`config.mk`:
```
export PLATFORM = asap7
export DESIGN_NAME = fifo_rd_ctrl
export DESIGN_NICKNAME = d
export VERILOG_FILES = /design/src/rtl/fifo_rd_ctrl.sv
export SDC_FILE = /design/constraint.sdc
export NUM_CORES = 1
export LEC_CHECK = 0
export ABC_AREA = 1
export BUFFER_PORTS_ARGS = -buffer_cell BUFx4_ASAP7_75t_R
export CAP_MARGIN = 0
export CORE_MARGIN = 1.2
export CORE_UTILIZATION = 51
export CORNER = BC
export DETAILED_ROUTE_END_ITERATION = 10
export PLACE_DENSITY_LB_ADDON = 0.2
export SYNTH_ARGS = -nofsm -noshare
export SYNTH_HDL_FRONTEND = slang
export SYNTH_SLANG_ARGS = --single-unit
```
`constraint.sdc`:
```
# times in ps, capacitances in fF
create_clock -name rclk -period 380 [get_ports rclk]
set_input_delay 57 -clock rclk [delete_from_list [all_inputs] [get_ports rclk]]
set_output_delay 57 -clock rclk [all_outputs]
set_load 1 [all_outputs]
```
`src/rtl/fifo_rd_ctrl.sv`:
```
// rtl/fifo_rd_ctrl.sv - async FIFO read-domain controller; FIFO_RD_FWFT_EN selects first-word-fall-through output
module fifo_rd_ctrl #(
  parameter int PTRWIDTH    = 4,
  parameter int SYNC_STAGES = 2,
  parameter int AE_THRESH   = 2,
  parameter int DWIDTH      = 8
) (
  input  logic                rclk,
  input  logic                reset,
  input  logic                pop,
  input  logic [PTRWIDTH:0]   wrptr_gray,
  input  logic [DWIDTH-1:0]   mem_rdata,
  output logic [PTRWIDTH-1:0] rd_addr,
  output logic                rd_en,
  output logic [DWIDTH-1:0]   dout,
  output logic [PTRWIDTH:0]   rdptr_gray,
  output logic                empty,
  output logic                almost_empty,
  output logic [PTRWIDTH:0]   rd_count,
  output logic                underflow
);

  localparam logic [PTRWIDTH:0] AE_LIMIT = AE_THRESH[PTRWIDTH:0];
  localparam logic [PTRWIDTH:0] PTR_ONE  = {{PTRWIDTH{1'b0}}, 1'b1};

  logic [PTRWIDTH:0] sync_q [SYNC_STAGES];
  logic [PTRWIDTH:0] wrptr_s;
  logic [PTRWIDTH:0] wrptr_bin;
  logic [PTRWIDTH:0] rdptr_bin;
  logic [PTRWIDTH:0] rdptr_nxt;
  logic [PTRWIDTH:0] ram_count;
  logic              ram_empty;

  function automatic logic [PTRWIDTH:0] gray2bin(input logic [PTRWIDTH:0] g);
    logic [PTRWIDTH:0] b;
    b[PTRWIDTH] = g[PTRWIDTH];
    for (int i = PTRWIDTH - 1; i >= 0; i--) b[i] = b[i+1] ^ g[i];
    return b;
  endfunction

  always_ff @(posedge rclk or posedge reset) begin
    if (reset) begin
      for (int i = 0; i < SYNC_STAGES; i++) sync_q[i] <= '0;
    end else begin
      sync_q[0] <= wrptr_gray;
      for (int i = 1; i < SYNC_STAGES; i++) sync_q[i] <= sync_q[i-1];
    end
  end

  assign wrptr_s   = sync_q[SYNC_STAGES-1];
  assign wrptr_bin = gray2bin(wrptr_s);
  assign ram_count = wrptr_bin - rdptr_bin;
  assign ram_empty = (ram_count == '0);
  assign rdptr_nxt = rdptr_bin + PTR_ONE;
  assign rd_addr   = rdptr_bin[PTRWIDTH-1:0];

  // Gray pointer is registered alongside the binary one so the write side never sees a glitch.
  always_ff @(posedge rclk or posedge reset) begin
    if (reset) begin
      rdptr_bin  <= '0;
      rdptr_gray <= '0;
    end else if (rd_en) begin
      rdptr_bin  <= rdptr_nxt;
      rdptr_gray <= rdptr_nxt ^ (rdptr_nxt >> 1);
    end
  end

  always_ff @(posedge rclk or posedge reset) begin
    if (reset) begin
      dout <= '0;
    end else if (rd_en) begin
      dout <= mem_rdata;
    end
  end

  always_ff @(posedge rclk or posedge reset) begin
    if (reset) begin
      underflow <= 1'b0;
    end else begin
      underflow <= pop & empty;
    end
  end

`ifdef FIFO_RD_FWFT_EN
  logic dout_valid;

  // The output register is refilled whenever it is free or being consumed.
  assign rd_en    = ~ram_empty & (~dout_valid | pop);
  assign empty    = ~dout_valid;
  assign rd_count = ram_count + {{PTRWIDTH{1'b0}}, dout_valid};

  always_ff @(posedge rclk or posedge reset) begin
    if (reset) begin
      dout_valid <= 1'b0;
    end else if (rd_en) begin
      dout_valid <= 1'b1;
    end else if (pop & dout_valid) begin
      dout_valid <= 1'b0;
    end
  end
`else
  assign rd_en    = pop & ~ram_empty;
  assign empty    = ram_empty;
  assign rd_count = ram_count;
`endif

  assign almost_empty = (rd_count <= AE_LIMIT);

endmodule
```
# Word-level counts from Yosys, hierarchy flattened
# Index checks and enable logic that the tools add are counted.
dict set report word_totals {
  output_inout_bits 26
  reg_bits 29
  word_cells 18
  input_bits 16
}
dict set report op_classes {
  addsub 2
  order_cmp 1
  reduce_logical 1
  n_bitwise 8
}
# op n
set ops {}
lappend ops {{5-bit by 1-bit adder with 5-bit output (second input constant)} 1}
lappend ops {{5-bit by 2-bit <= comparator with 1-bit output (second input constant)} 1}
lappend ops {{5-bit logical NOT} 1}
lappend ops {{5-bit subtractor} 1}
lappend ops {{5-bit by 4-bit bitwise XOR with 5-bit output} 1}
lappend ops {{1-bit bitwise XOR} 4}
lappend ops {{1-bit AND} 2}
lappend ops {{1-bit NOT} 1}

# Depth between registers and ports, before layout
# Gate-level depths: netlist of the first run.
dict set report depth {
  ltp_word 8
  ltp_mapped 16
  depth_no_buf 15
}

# Least setup slack after synthesis of the first run
# Ideal clock, no wire load.
dict set report synth_timing {
  kind {reg-to-output}
  start {reg sync_q, in the netlist wrptr_s[4]}
  end {out rd_en}
  arrival_ps 311.8
  path_buffers 1
  required_ps 323.0
  slack_ps 11.2
  path_stages_with_launch 15
  cell_sequence {DFFASRHQNx1 XOR2x2 NAND2x1 AOI21x1 OAI21x1 AOI21x1 FAx1 INVx1 OAI21x1 NAND2x1 XNOR2x2 NAND2x2 INVx3 AOI21x1 BUFx12f}
}
dict set report synth_via {
  elab_chain_cells 8
}
# item line
set synth_lines {}
lappend synth_lines {{start, declared} 26} ;# logic [PTRWIDTH:0] sync_q [SYNC_STAGES];
lappend synth_lines {{1-bit bitwise XOR (4 in series)} 37} ;# for (int i = PTRWIDTH - 1; i >= 0; i--) b[i] = b[i+1] ^ g[i];
lappend synth_lines {{5-bit subtractor *} 52} ;# assign ram_count = wrptr_bin - rdptr_bin;
lappend synth_lines {{5-bit logical NOT *} 53} ;# assign ram_empty = (ram_count == '0);
lappend synth_lines {{1-bit NOT *} 102} ;# assign rd_en = pop & ~ram_empty;
lappend synth_lines {{1-bit AND *} 102}
lappend synth_lines {{end, declared} 14} ;# output logic rd_en,
# Mark *: on every way between the ends. The rest lies on a longest branch, timed or not.

# Worst setup path after layout of the first run
# Same ends and word-level chain as after synthesis.

==> results.md, run 1 <==
- Outcome: finished, violations left
- Violated checks: negative setup slack
- Max-slew violations: 0
- Post-synthesis register bit count: 28
- Drt drc: 0
- WL M2: 167 um
- Rows: 27
- CP endpoint: rd_en
- DP Worst Slack: 18.7 ps
- CP Class: reg -> out
- Top-Level Pins: 42
- Die Height: 9.90 um
- Root buf cell: BUFx2
- Final Hold Vio Count: 0
- Area delta synth->final: 32.3%
- Global route total overflow: 0
- Die Width: 9.90 um
- Clock sinks: 28
- Initial DRC Count: 29
- Syn_area_per_cell: 0.141 sq um
- Req. time, crit path: 323 ps
- WHS: 18.6 ps
- H-tree Lvls: 1
- Distinct cells, synth: 24
- Core Footprint: 54.3 sq um
- Routed wl M3: 237 um
- Num CTS Buffers: 3
- Final wirelength: 461 um
- Routed len/inst: 1.32 um
- Final-stage net count: 314
- M4 Routed Length: 41 um
- Clock Skew: 3.71 ps
- Sw Ratio: 43.4%
- First-pass GRT wire length: 790 um
- Filler cell count: 283
- Peak VDD IR: 4.52 mV
- Reg2Reg Depth: 18
- Dpl cell area: 35.3 sq um
- Via Count: 1,890
- Period minus WS final: 384 ps
- Maxcap violations: 0
- Worst-path clk slew: 33 ps
- Final ANT Viol Nets: 0
- P_leak: 0.0216 uW
- Worst Max-Slew Pin Slew: 168 ps
- Max Used Layer: M5
- Worst-skew pair later-pin latency: 38 ps
- Critical Path AT: 327 ps
- PD cells: 17,800 nW/um^2
- Worst R2R Setup Slack: 32 ps
- Max_slew headroom: 47.4%
- Sequential area share after synthesis: 37.0%
- RSZ-0062 raised after global routing: yes
- Max Clk Rate: 2610 MHz
- Via/cell ratio: 5.40
- Final worst setup slack: -3.50 ps
- Worst-path maximum fanout: 5
- Clock buffer depth: 2
- CP startpoint: wrptr_s[4]
- Sequential power share: 22.3%
- Worst r2r src: wrptr_s[4]
- Final setup fails: 2
- I/O Buffers: 41
- Synth Cell Area: 28.7 sq um
- Worst Setup End Kind: output pin
- CTS tree: built
- Diode count: 0
- Global-route usage over all layers: 6.11%
- Crit share post-route: 101%
- R2R Path End: rdptr_gray[1]
- Switch Pwr: 293 uW
- Post-Syn Instances: 203
- Pre-antenna DRT Iters: 4
- Final instance area: 38.0 sq um
- Power share of the combinational group: 69.4%
- Hold WC Path Type: in -> reg
- Clock network power share: 8.2%
- Syn. warnings: 1
- Final Wtd Congestion: 0.534
- Die area: 98.0 sq um
- Share of layout cells above drive strength 1: 42.9%
- Fin util: 69.9%
- CP Launch Type: flip-flop
- Largest net degree at the start of global routing: 29
- Hpwl dp: 363 um
- Vias in the first global route: 1,856
- Internal Power: 382 uW
- Initial Util: 52.8%
[per-stage QoR]
step / power, uW / setup TNS (ps) / instances
final: 675 / -4.36 / 350
after global placement: 597 / 0 / 324
after detailed placement: 600 / 0 / 324
after global routing: 703 / -36.3 / 350
after CTS: 667 / 0 / 344
after floorplan: 489 / 0 / 230
[state kept, by name, indices dropped and copies added (netlist names)]
signal	flops
dout	8
rdptr_bin	4
rdptr_gray	5
sync_q	5
underflow	1
wrptr_s	5
[timing repair]
action	CTS	global route
setup endpoints to repair	4	3
resized for setup	3	8
gates cloned	0	0
hold buffers	0	0
pin swaps	4	20
setup buffers	16	6
[cells in the mapped netlist]
master | number | area, sq um
INVx1 | 36 | 1.57
AOI211x1 | 1 | 0.175
AOI21x1 | 16 | 1.87
AOI22x1 | 1 | 0.146
FAx1 | 1 | 0.204
INVx2 | 1 | 0.0583
INVx3 | 1 | 0.0729
XOR2x1 | 1 | 0.175
AND2x2 | 4 | 0.350
NAND2x2 | 30 | 4.37
DFFASRHQNx1 | 28 | 10.6
NOR2x1 | 13 | 1.14
BUFx12f | 2 | 0.525
NAND2x1 | 30 | 2.62
XOR2x2 | 11 | 1.76
OAI21x1 | 17 | 1.98
BUFx3 | 1 | 0.0875
BUFx2 | 1 | 0.0729
XNOR2x2 | 2 | 0.321
TIEHIx1 | 1 | 0.0437
NOR2x2 | 1 | 0.146
AND3x1 | 2 | 0.175
BUFx4 | 1 | 0.102
AO21x1 | 1 | 0.0875
[worst min-delay path by stage]
stage	from	to	slack [ps]	depth (start not counted)
6_report	wrptr_gray[0]	sync_q[5]	19	1
5_1_grt	wrptr_gray[1]	sync_q[6]	16	1
2_1_floorplan	sync_q[5]	wrptr_s[0]	31	1
4_1_cts	wrptr_gray[0]	sync_q[5]	19	1
3_5_place_dp	sync_q[7]	wrptr_s[2]	31	1
3_3_place_gp	sync_q[5]	wrptr_s[0]	31	1
[area by class of cell]
class	instances	area (sq um)	area share [%]
inverters	38	1.74	4.57
multi-input cells	131	15.8	41.5
clock buffers	4	0.394	1.04
repair buffers	67	6.65	17.5
flip-flops and latches	28	10.6	28.0
well taps	54	1.57	4.15
tie cells	28	1.22	3.23
[kinds of logic (layout without fill, tap and decap cells)]
kind of cell | Yosys count | count (layout) | share of synthesized area (%)
xor+xnor | 14 | 14 | 7.88
fa+ha+maj | 1 | 1 | 0.712
simple gates | 80 | 80 | 30.7
other cells | 1 | 28 | 0.153
flops | 28 | 28 | 37.0
compound gates | 36 | 36 | 14.8
buf+inv | 43 | 109 | 8.69
[worst max-delay path, cell delays in order (launching register included)]
cell and delay [ps]:
DFFASRHQNx1 48, BUFx3 17, XOR2x2 33, NAND2x2 10
AOI21x1 15, OAI21x1 12, AOI21x1 17, FAx1 19
INVx1 14, OAI21x1 9, NAND2x1 12, XNOR2x2 29
NAND2x2 12, INVx3 8, AOI21x1 14, BUFx4f 16
[placed cells by master, fill, tap and decap left out]
master / n
AND3x1: 2
AOI211x1: 1
NAND2x1: 26
BUFx3: 24
BUFx4: 38
TIEHIx1: 28
DFFASRHQNx1: 28
BUFx8: 1
NAND2x2: 34
XNOR2x2: 2
FAx1: 1
BUFx4f: 1
XOR2x1: 1
XOR2x2: 11
AOI21x1: 16
BUFx6f: 3
NOR2x1: 13
AOI22x1: 1
BUFx2: 3
BUFx5: 1
INVx3: 1
AO21x1: 1
OAI21x1: 17
INVx2: 3
INVx1: 34
AND2x2: 4
NOR2x2: 1
[power groups by stage]
stage               combinational (uW)  clock, uW  sequential [uW]
CTS                                460       55.6              151
global route                       491       58.7              153
finish                             469       55.7              151
detailed placement                 446          0              154
floorplan                          341          0              148
global placement                   443          0              154
[layer usage]
metal  up-vias  global-route usage [%]
M7           -                       0
M6           0                       0
M5           0                    1.67
M4          22                    2.63
M3          78                    12.7
M2        1031                    12.7
M1         759                       -
No activity file was read; power rests on OpenSTA's default activity.
==> run 2: changes to the inputs <==
--- a/config.mk
+++ b/config.mk
@@ -12,7 +12,8 @@
 export CORE_UTILIZATION = 51
 export CORNER = BC
 export DETAILED_ROUTE_END_ITERATION = 10
-export PLACE_DENSITY_LB_ADDON = 0.2
+export PLACE_DENSITY = 0.78
+export SETUP_SLACK_MARGIN = 5.0
 export SYNTH_ARGS = -nofsm -noshare
 export SYNTH_HDL_FRONTEND = slang
 export SYNTH_SLANG_ARGS = --single-unit
==> results.md, run 2 (synthesis gave the netlist of run 1 again) <==
- Outcome: finished, violations left
- Violated checks: negative setup slack
- Final Hold Vio Count: 0 (unchanged)
- Multi-input gate area: 15.6 sq um (-0.74%)
- Die area: 98.0 sq um (unchanged)
- Share of layout cells above drive strength 1: 42.8% (-0.096 points)
- Routed len/inst: 1.40 um (+6.2%)
- Clock Skew: 3.72 ps (+0.0102 ps)
- Clock sinks: 28 (unchanged)
- CP peak stage delay: 53 ps (+5 ps)
- CTS tree: built
- CP Class: reg -> out
- Final Wtd Congestion: 0.527 (-1.3%)
- CP max-delay cell: DFFASRHQNx1
- Via Count: 1,899 (+0.48%)
- Worst Path Buf+Inv: 5 (+1)
- Global-route usage over all layers: 6.28% (+0.17 points)
- Largest net degree at the start of global routing: 29 (unchanged)
- Worst-skew pair later-pin latency: 38 ps (about the same)
- Worst-path clk slew: 32 ps (about the same)
- Initial Util: 52.8% (unchanged)
- Req. time, crit path: 323 ps (about the same)
- Final wirelength: 494 um (+7.2%)
- Filler cell count: 287 (+1.4%)
- P_leak: 0.0219 uW (+1.3%)
- Worst-path maximum fanout: 3 (-2)
- Register area: 10.6 sq um (unchanged)
- Final setup fails: 2 (unchanged)
- H-tree Lvls: 1 (unchanged)
- Vias in the first global route: 1,779 (-4.1%)
- Rows: 27 (unchanged)
- Max FFs per register: 8 (unchanged)
- Final worst setup slack: -3.95 ps (-0.446 ps)
- Final ANT Viol Nets: 0 (unchanged)
- Final-stage net count: 317 (+0.96%)
- Final instance area: 38.2 sq um (+0.54%)
- Most frequent cells in the layout: 38 x BUFx4, 34 x INVx1, 32 x NAND2x2
- DP Worst Slack: 18.5 ps (-0.199 ps)
- First-pass GRT wire length: 799 um (+1.1%)
- Hpwl dp: 375 um (+3.5%)
- Period minus WS final: 384 ps (+0.446 ps)
- Clock buffer depth: 2 (unchanged)
- Worst Max-Slew Pin Slew: 169 ps (+0.845 ps)
- Global route total overflow: 0 (unchanged)
- RSZ-0062 raised after global routing: yes
- Num CTS Buffers: 3 (unchanged)
- Peak VDD IR: 4.49 mV (-0.47%)
- I/O Buffers: 41 (unchanged)
- Hold WC Path Type: in -> reg
- Maxcap violations: 0 (unchanged)
- Crit share post-route: 101% (+0.12 points)
- Most flops, register: dout
- Max Clk Rate: 2600 MHz (-0.12%)
- CP Launch Type: flip-flop
- CP cell instances: BUFx3 > BUFx3 > NOR2x1 > OAI21x1 > AOI21x1 > OAI21x1 > AOI21x1 > FAx1 > INVx1 > OAI21x1 > NAND2x1 > XNOR2x2 > NAND2x2 > INVx3 > AOI21x1 > BUFx4f
- Via/cell ratio: 5.38 (-0.38%)
- Initial DRC Count: 26 (-10%)
- Die Width: 9.90 um (unchanged)
- PD cells: 17,900 nW/um^2 (+0.57%)
- Top delay family on crit path: compound AO/OA/AOI/OAI gates
- Fin util: 70.2% (+0.38 points)
- Pre-antenna DRT Iters: 3 (-1)
- Diode count: 0 (unchanged)
- Dpl cell area: 35.3 sq um (unchanged)
- Min-Delay Path Depth: 1 (unchanged)
- Die Height: 9.90 um (unchanged)
- Area delta synth->final: 33.0%
- Worst Setup End Kind: output pin
- Drt drc: 0 (unchanged)
- Critical Path AT: 327 ps (about the same)
- Crit path depth: 16 (+1)
- Root buf cell: BUFx2
- Core Footprint: 54.3 sq um (unchanged)
- Reg2Reg Depth: 19 (+1)
- Most common cell after layout, fill and taps aside: BUFx4
- Max_slew headroom: 47.1% (-0.26 points)
- Max-slew violations: 0 (unchanged)
- Top-Level Pins: 42 (unchanged)
## run 2: area by class of cell
cell class / instances / area share [%]
clock buffer: 4 / 1.03
inverter: 38 / 4.55
multi-input combinational: 131 / 41.0
sequential: 28 / 27.8
tap: 54 / 4.13
tie: 28 / 3.21
timing repair buffer: 70 / 18.3
## run 2: stage by stage
stage               cells  hold WS [ps]  total power (uW)  TNS (ps)
detailed placement    324          31.1               599         0
floorplan             230          30.8               489         0
global route          353          16.6               712     -36.1
CTS                   342          18.9               666         0
finish                353          19.1               683     -4.94
global placement      324          30.9               597         0
## run 2: metal layers
layer	vias to the layer above	wire length (um)	global-route usage [%]
M7	-	0	0
M6	0	0	0
M5	0	10	1.45
M4	17	43	2.71
M3	97	264	13.4
M2	1021	176	12.8
M1	764	-	-
## run 2: path summary, 6_finish.rpt
kind,slack [ps],endpoint,startpoint
max reg2reg,30,dout[6],wrptr_s[3]
min,19,sync_q[6],wrptr_gray[1]
max,-4,rd_en,wrptr_s[3]
max in group asynchronous,290,rdptr_bin[1],reset
min in group asynchronous,63,sync_q[5],reset
min reg2reg,32,wrptr_s[1],sync_q[6]
## run 2: repair_timing
item                                    in CTS  in global routing
resized for setup                            2                  7
setup buffers                               14                 11
endpoints found under the setup margin       4                  3
hold buffers                                 0                  0
pin swaps                                    6                 16
## run 2: report_power, final
part	leakage, uW	internal, uW	total, uW	switching [uW]
clock network	0.000283	22.8	55.2	32.4
logic	0.0184	235	477	242
registers	0.00325	132	151	19.3
==> run 3: changes to the inputs <==
--- a/config.mk
+++ b/config.mk
@@ -11,6 +11,7 @@
 export CORE_MARGIN = 1.2
 export CORE_UTILIZATION = 51
 export CORNER = BC
+export CTS_BUF_LIST = BUFx8_ASAP7_75t_R BUFx16f_ASAP7_75t_R
 export DETAILED_ROUTE_END_ITERATION = 10
 export PLACE_DENSITY = 0.78
 export SETUP_SLACK_MARGIN = 5.0
==> results.md, run 3 (synthesis gave the netlist of run 1 again) <==
- Final Wtd Congestion: 0.527 (unchanged)
- Area delta synth->final: 33.1% (about the same)
- Most frequent cells in the layout: 38 x BUFx4, 34 x INVx1, 34 x NAND2x2
- Max Clk Rate: 2680 MHz (+2.7%)
- Worst-path clk slew: 16 ps (-17 ps)
- Clock Skew: 2.04 ps (-1.69 ps)
- Drt drc: 0 (unchanged)
- Final Instance Count excl. Fillers: 349 (-1.1%)
- R2R Path End: rdptr_gray[1]
- Via/cell ratio: 5.36 (-0.35%)
- Pwr Total: 701 uW (+2.7%)
- Worst R2R Setup Slack: 37 ps (+6 ps)
- Worst Max-Slew Pin Slew: 170 ps (+0.562 ps)
- Initial DRC Count: 14 (-46%)
- Routed len/inst: 1.41 um (+0.53%)
- Placed insts: 324 (unchanged)
- Reg2Reg Depth: 17 (-2)
- M4 Routed Length: 43 um (unchanged)
- Crit share post-route: 98.3% (-2.7 points)
- Min-Delay Path Depth: 1 (unchanged)
- Die Height: 9.90 um (unchanged)
- Peak VDD IR: 5.47 mV (+22%)
- Max FFs per register: 8 (unchanged)
- Final Hold Vio Count: 0 (unchanged)
- Diode count: 0 (unchanged)
- Hold WC Path Type: in -> reg
- PD cells: 18,400 nW/um^2 (+2.6%)
- Most common cell after layout, fill and taps aside: BUFx4
- Filler cell count: 274 (-4.5%)
- Routed wl M3: 266 um (+0.76%)
- Global route total overflow: 0 (unchanged)
- CP Launch Type: flip-flop
- P_leak: 0.0219 uW (+0.18%)
- Worst-skew pair later-pin latency: 35 ps (-3 ps)
- RSZ-0062 raised after global routing: yes
- CP Class: reg -> out
- CTS hold repair buffers: 0 (unchanged)
- Critical Path AT: 317 ps (-10 ps)
- Pre-antenna DRT Iters: 2 (-1)
- Clock sinks: 28 (unchanged)
- Final ANT Viol Nets: 0 (unchanged)
- WHS: 23.5 ps (+4.46 ps)
- Die Width: 9.90 um (unchanged)
- Worst Setup End Kind: output pin
- Max-slew violations: 0 (unchanged)
- Num CTS Buffers: 3 (unchanged)
- I/O Buffers: 41 (unchanged)
- Most flops, register: dout
- Period minus WS final: 374 ps (-10.3 ps)
- Via Count: 1,871 (-1.5%)
- Core Footprint: 54.3 sq um (unchanged)
- Clock buffer depth: 2 (unchanged)
- Maxcap violations: 0 (unchanged)
- Final instance area: 38.2 sq um (about the same)
- Outcome: finished clean
- Req. time, crit path: 323 ps (about the same)
- Worst-path maximum fanout: 4 (+1)
- Final setup fails: 0 (-2)
- Die area: 98.0 sq um (unchanged)
- Largest net degree at the start of global routing: 29 (unchanged)
- First-pass GRT wire length: 813 um (+1.8%)
- Top-Level Pins: 42 (unchanged)
- Hold Path End: sync_q[6]
- WL M2: 172 um (-2.3%)
- Worst r2r src: wrptr_s[3]
- Final wirelength: 491 um (-0.61%)
- Register area: 10.6 sq um (unchanged)
- Initial Util: 52.8% (unchanged)
- Max_slew headroom: 46.9% (-0.18 points)
- Share of layout cells above drive strength 1: 42.7% (-0.098 points)
- Dpl cell area: 35.3 sq um (unchanged)
- CTS tree: built
- Root buf cell: BUFx8
- Global-route usage over all layers: 6.37% (+0.094 points)
- Hold Path Origin: wrptr_gray[1]
- Final-stage net count: 313 (-1.3%)
- Multi-input gate area: 15.8 sq um (+0.75%)
- Rows: 27 (unchanged)
- Vias in the first global route: 1,812 (+1.9%)
- H-tree Lvls: 1 (unchanged)
- Hpwl dp: 375 um (unchanged)
==> run 3: changes by cell type in the layout (fill, tap and decap cells not counted) <==
cell,delta
BUFx6f,-1
NAND2x2,+2
NAND2x1,-2
BUFx8,+3
BUFx3,-3
BUFx2,-3
==> run 3: metrics by stage <==
stage          utilization [%]  setup TNS, ps  setup slack [ps]
5_1_grt                   70.3          -7.61             -4.82
3_5_place_dp              65.0              0              18.5
4_1_cts                   68.6              0              6.46
2_1_floorplan                -              0              11.2
6_report                  70.3              0              6.32
3_3_place_gp              65.0              0              24.4
==> run 3: worst max-delay path by stage <==
stage / depth (start not counted) / end / slack [ps] / startpoint
2_1_floorplan: 14 / rd_en / 11 / wrptr_s[4]
3_3_place_gp: 15 / empty / 24 / wrptr_s[4]
3_5_place_dp: 15 / empty / 18 / wrptr_s[4]
4_1_cts: 16 / empty / 6 / wrptr_s[4]
5_1_grt: 14 / rd_en / -5 / wrptr_s[3]
6_report: 14 / rd_en / 6 / wrptr_s[3]
==> run 3: layer usage <==
layer,global-route usage [%],part of all wire [%],up-vias
M1,-,-,757
M2,12.8,35,1009
M3,14.1,54,88
M4,2.71,8.8,17
M5,1.20,1.8,0
M6,0,0,0
M7,0,0,-
==> run 3: what timing repair did <==
item	in CTS	in global routing
setup buffers	14	7
pin swaps	4	16
hold endpoints to repair	0	0
resized for setup	1	10
endpoints found under the setup margin	4	3
==> run 3: layout make-up <==
class | count | area share [%]
Timing Repair Buffer | 66 | 17.2
Tap cell | 54 | 4.13
Clock buffer | 4 | 1.83
Inverter | 38 | 4.55
Sequential cell | 28 | 27.8
Multi-Input combinational cell | 131 | 41.3
Tie cell | 28 | 3.21
==> run 3: report_power, final <==
part / switching (uW) / internal, uW
Combinational: 240 / 227
Sequential: 20.2 / 132
Clock: 33.6 / 47.8
==> run 3: worst max-delay path, cell delays in order, from the launching register on <==
cell         delay, ps
DFFASRHQNx1         54
XOR2x2              39
NAND2x2             10
AOI21x1             15
OAI21x1             12
AOI21x1             17
FAx1                20
INVx1               15
OAI21x1              9
NAND2x1             11
XNOR2x2             29
NAND2x2             12
INVx3                8
AOI21x1             12
BUFx4f              15
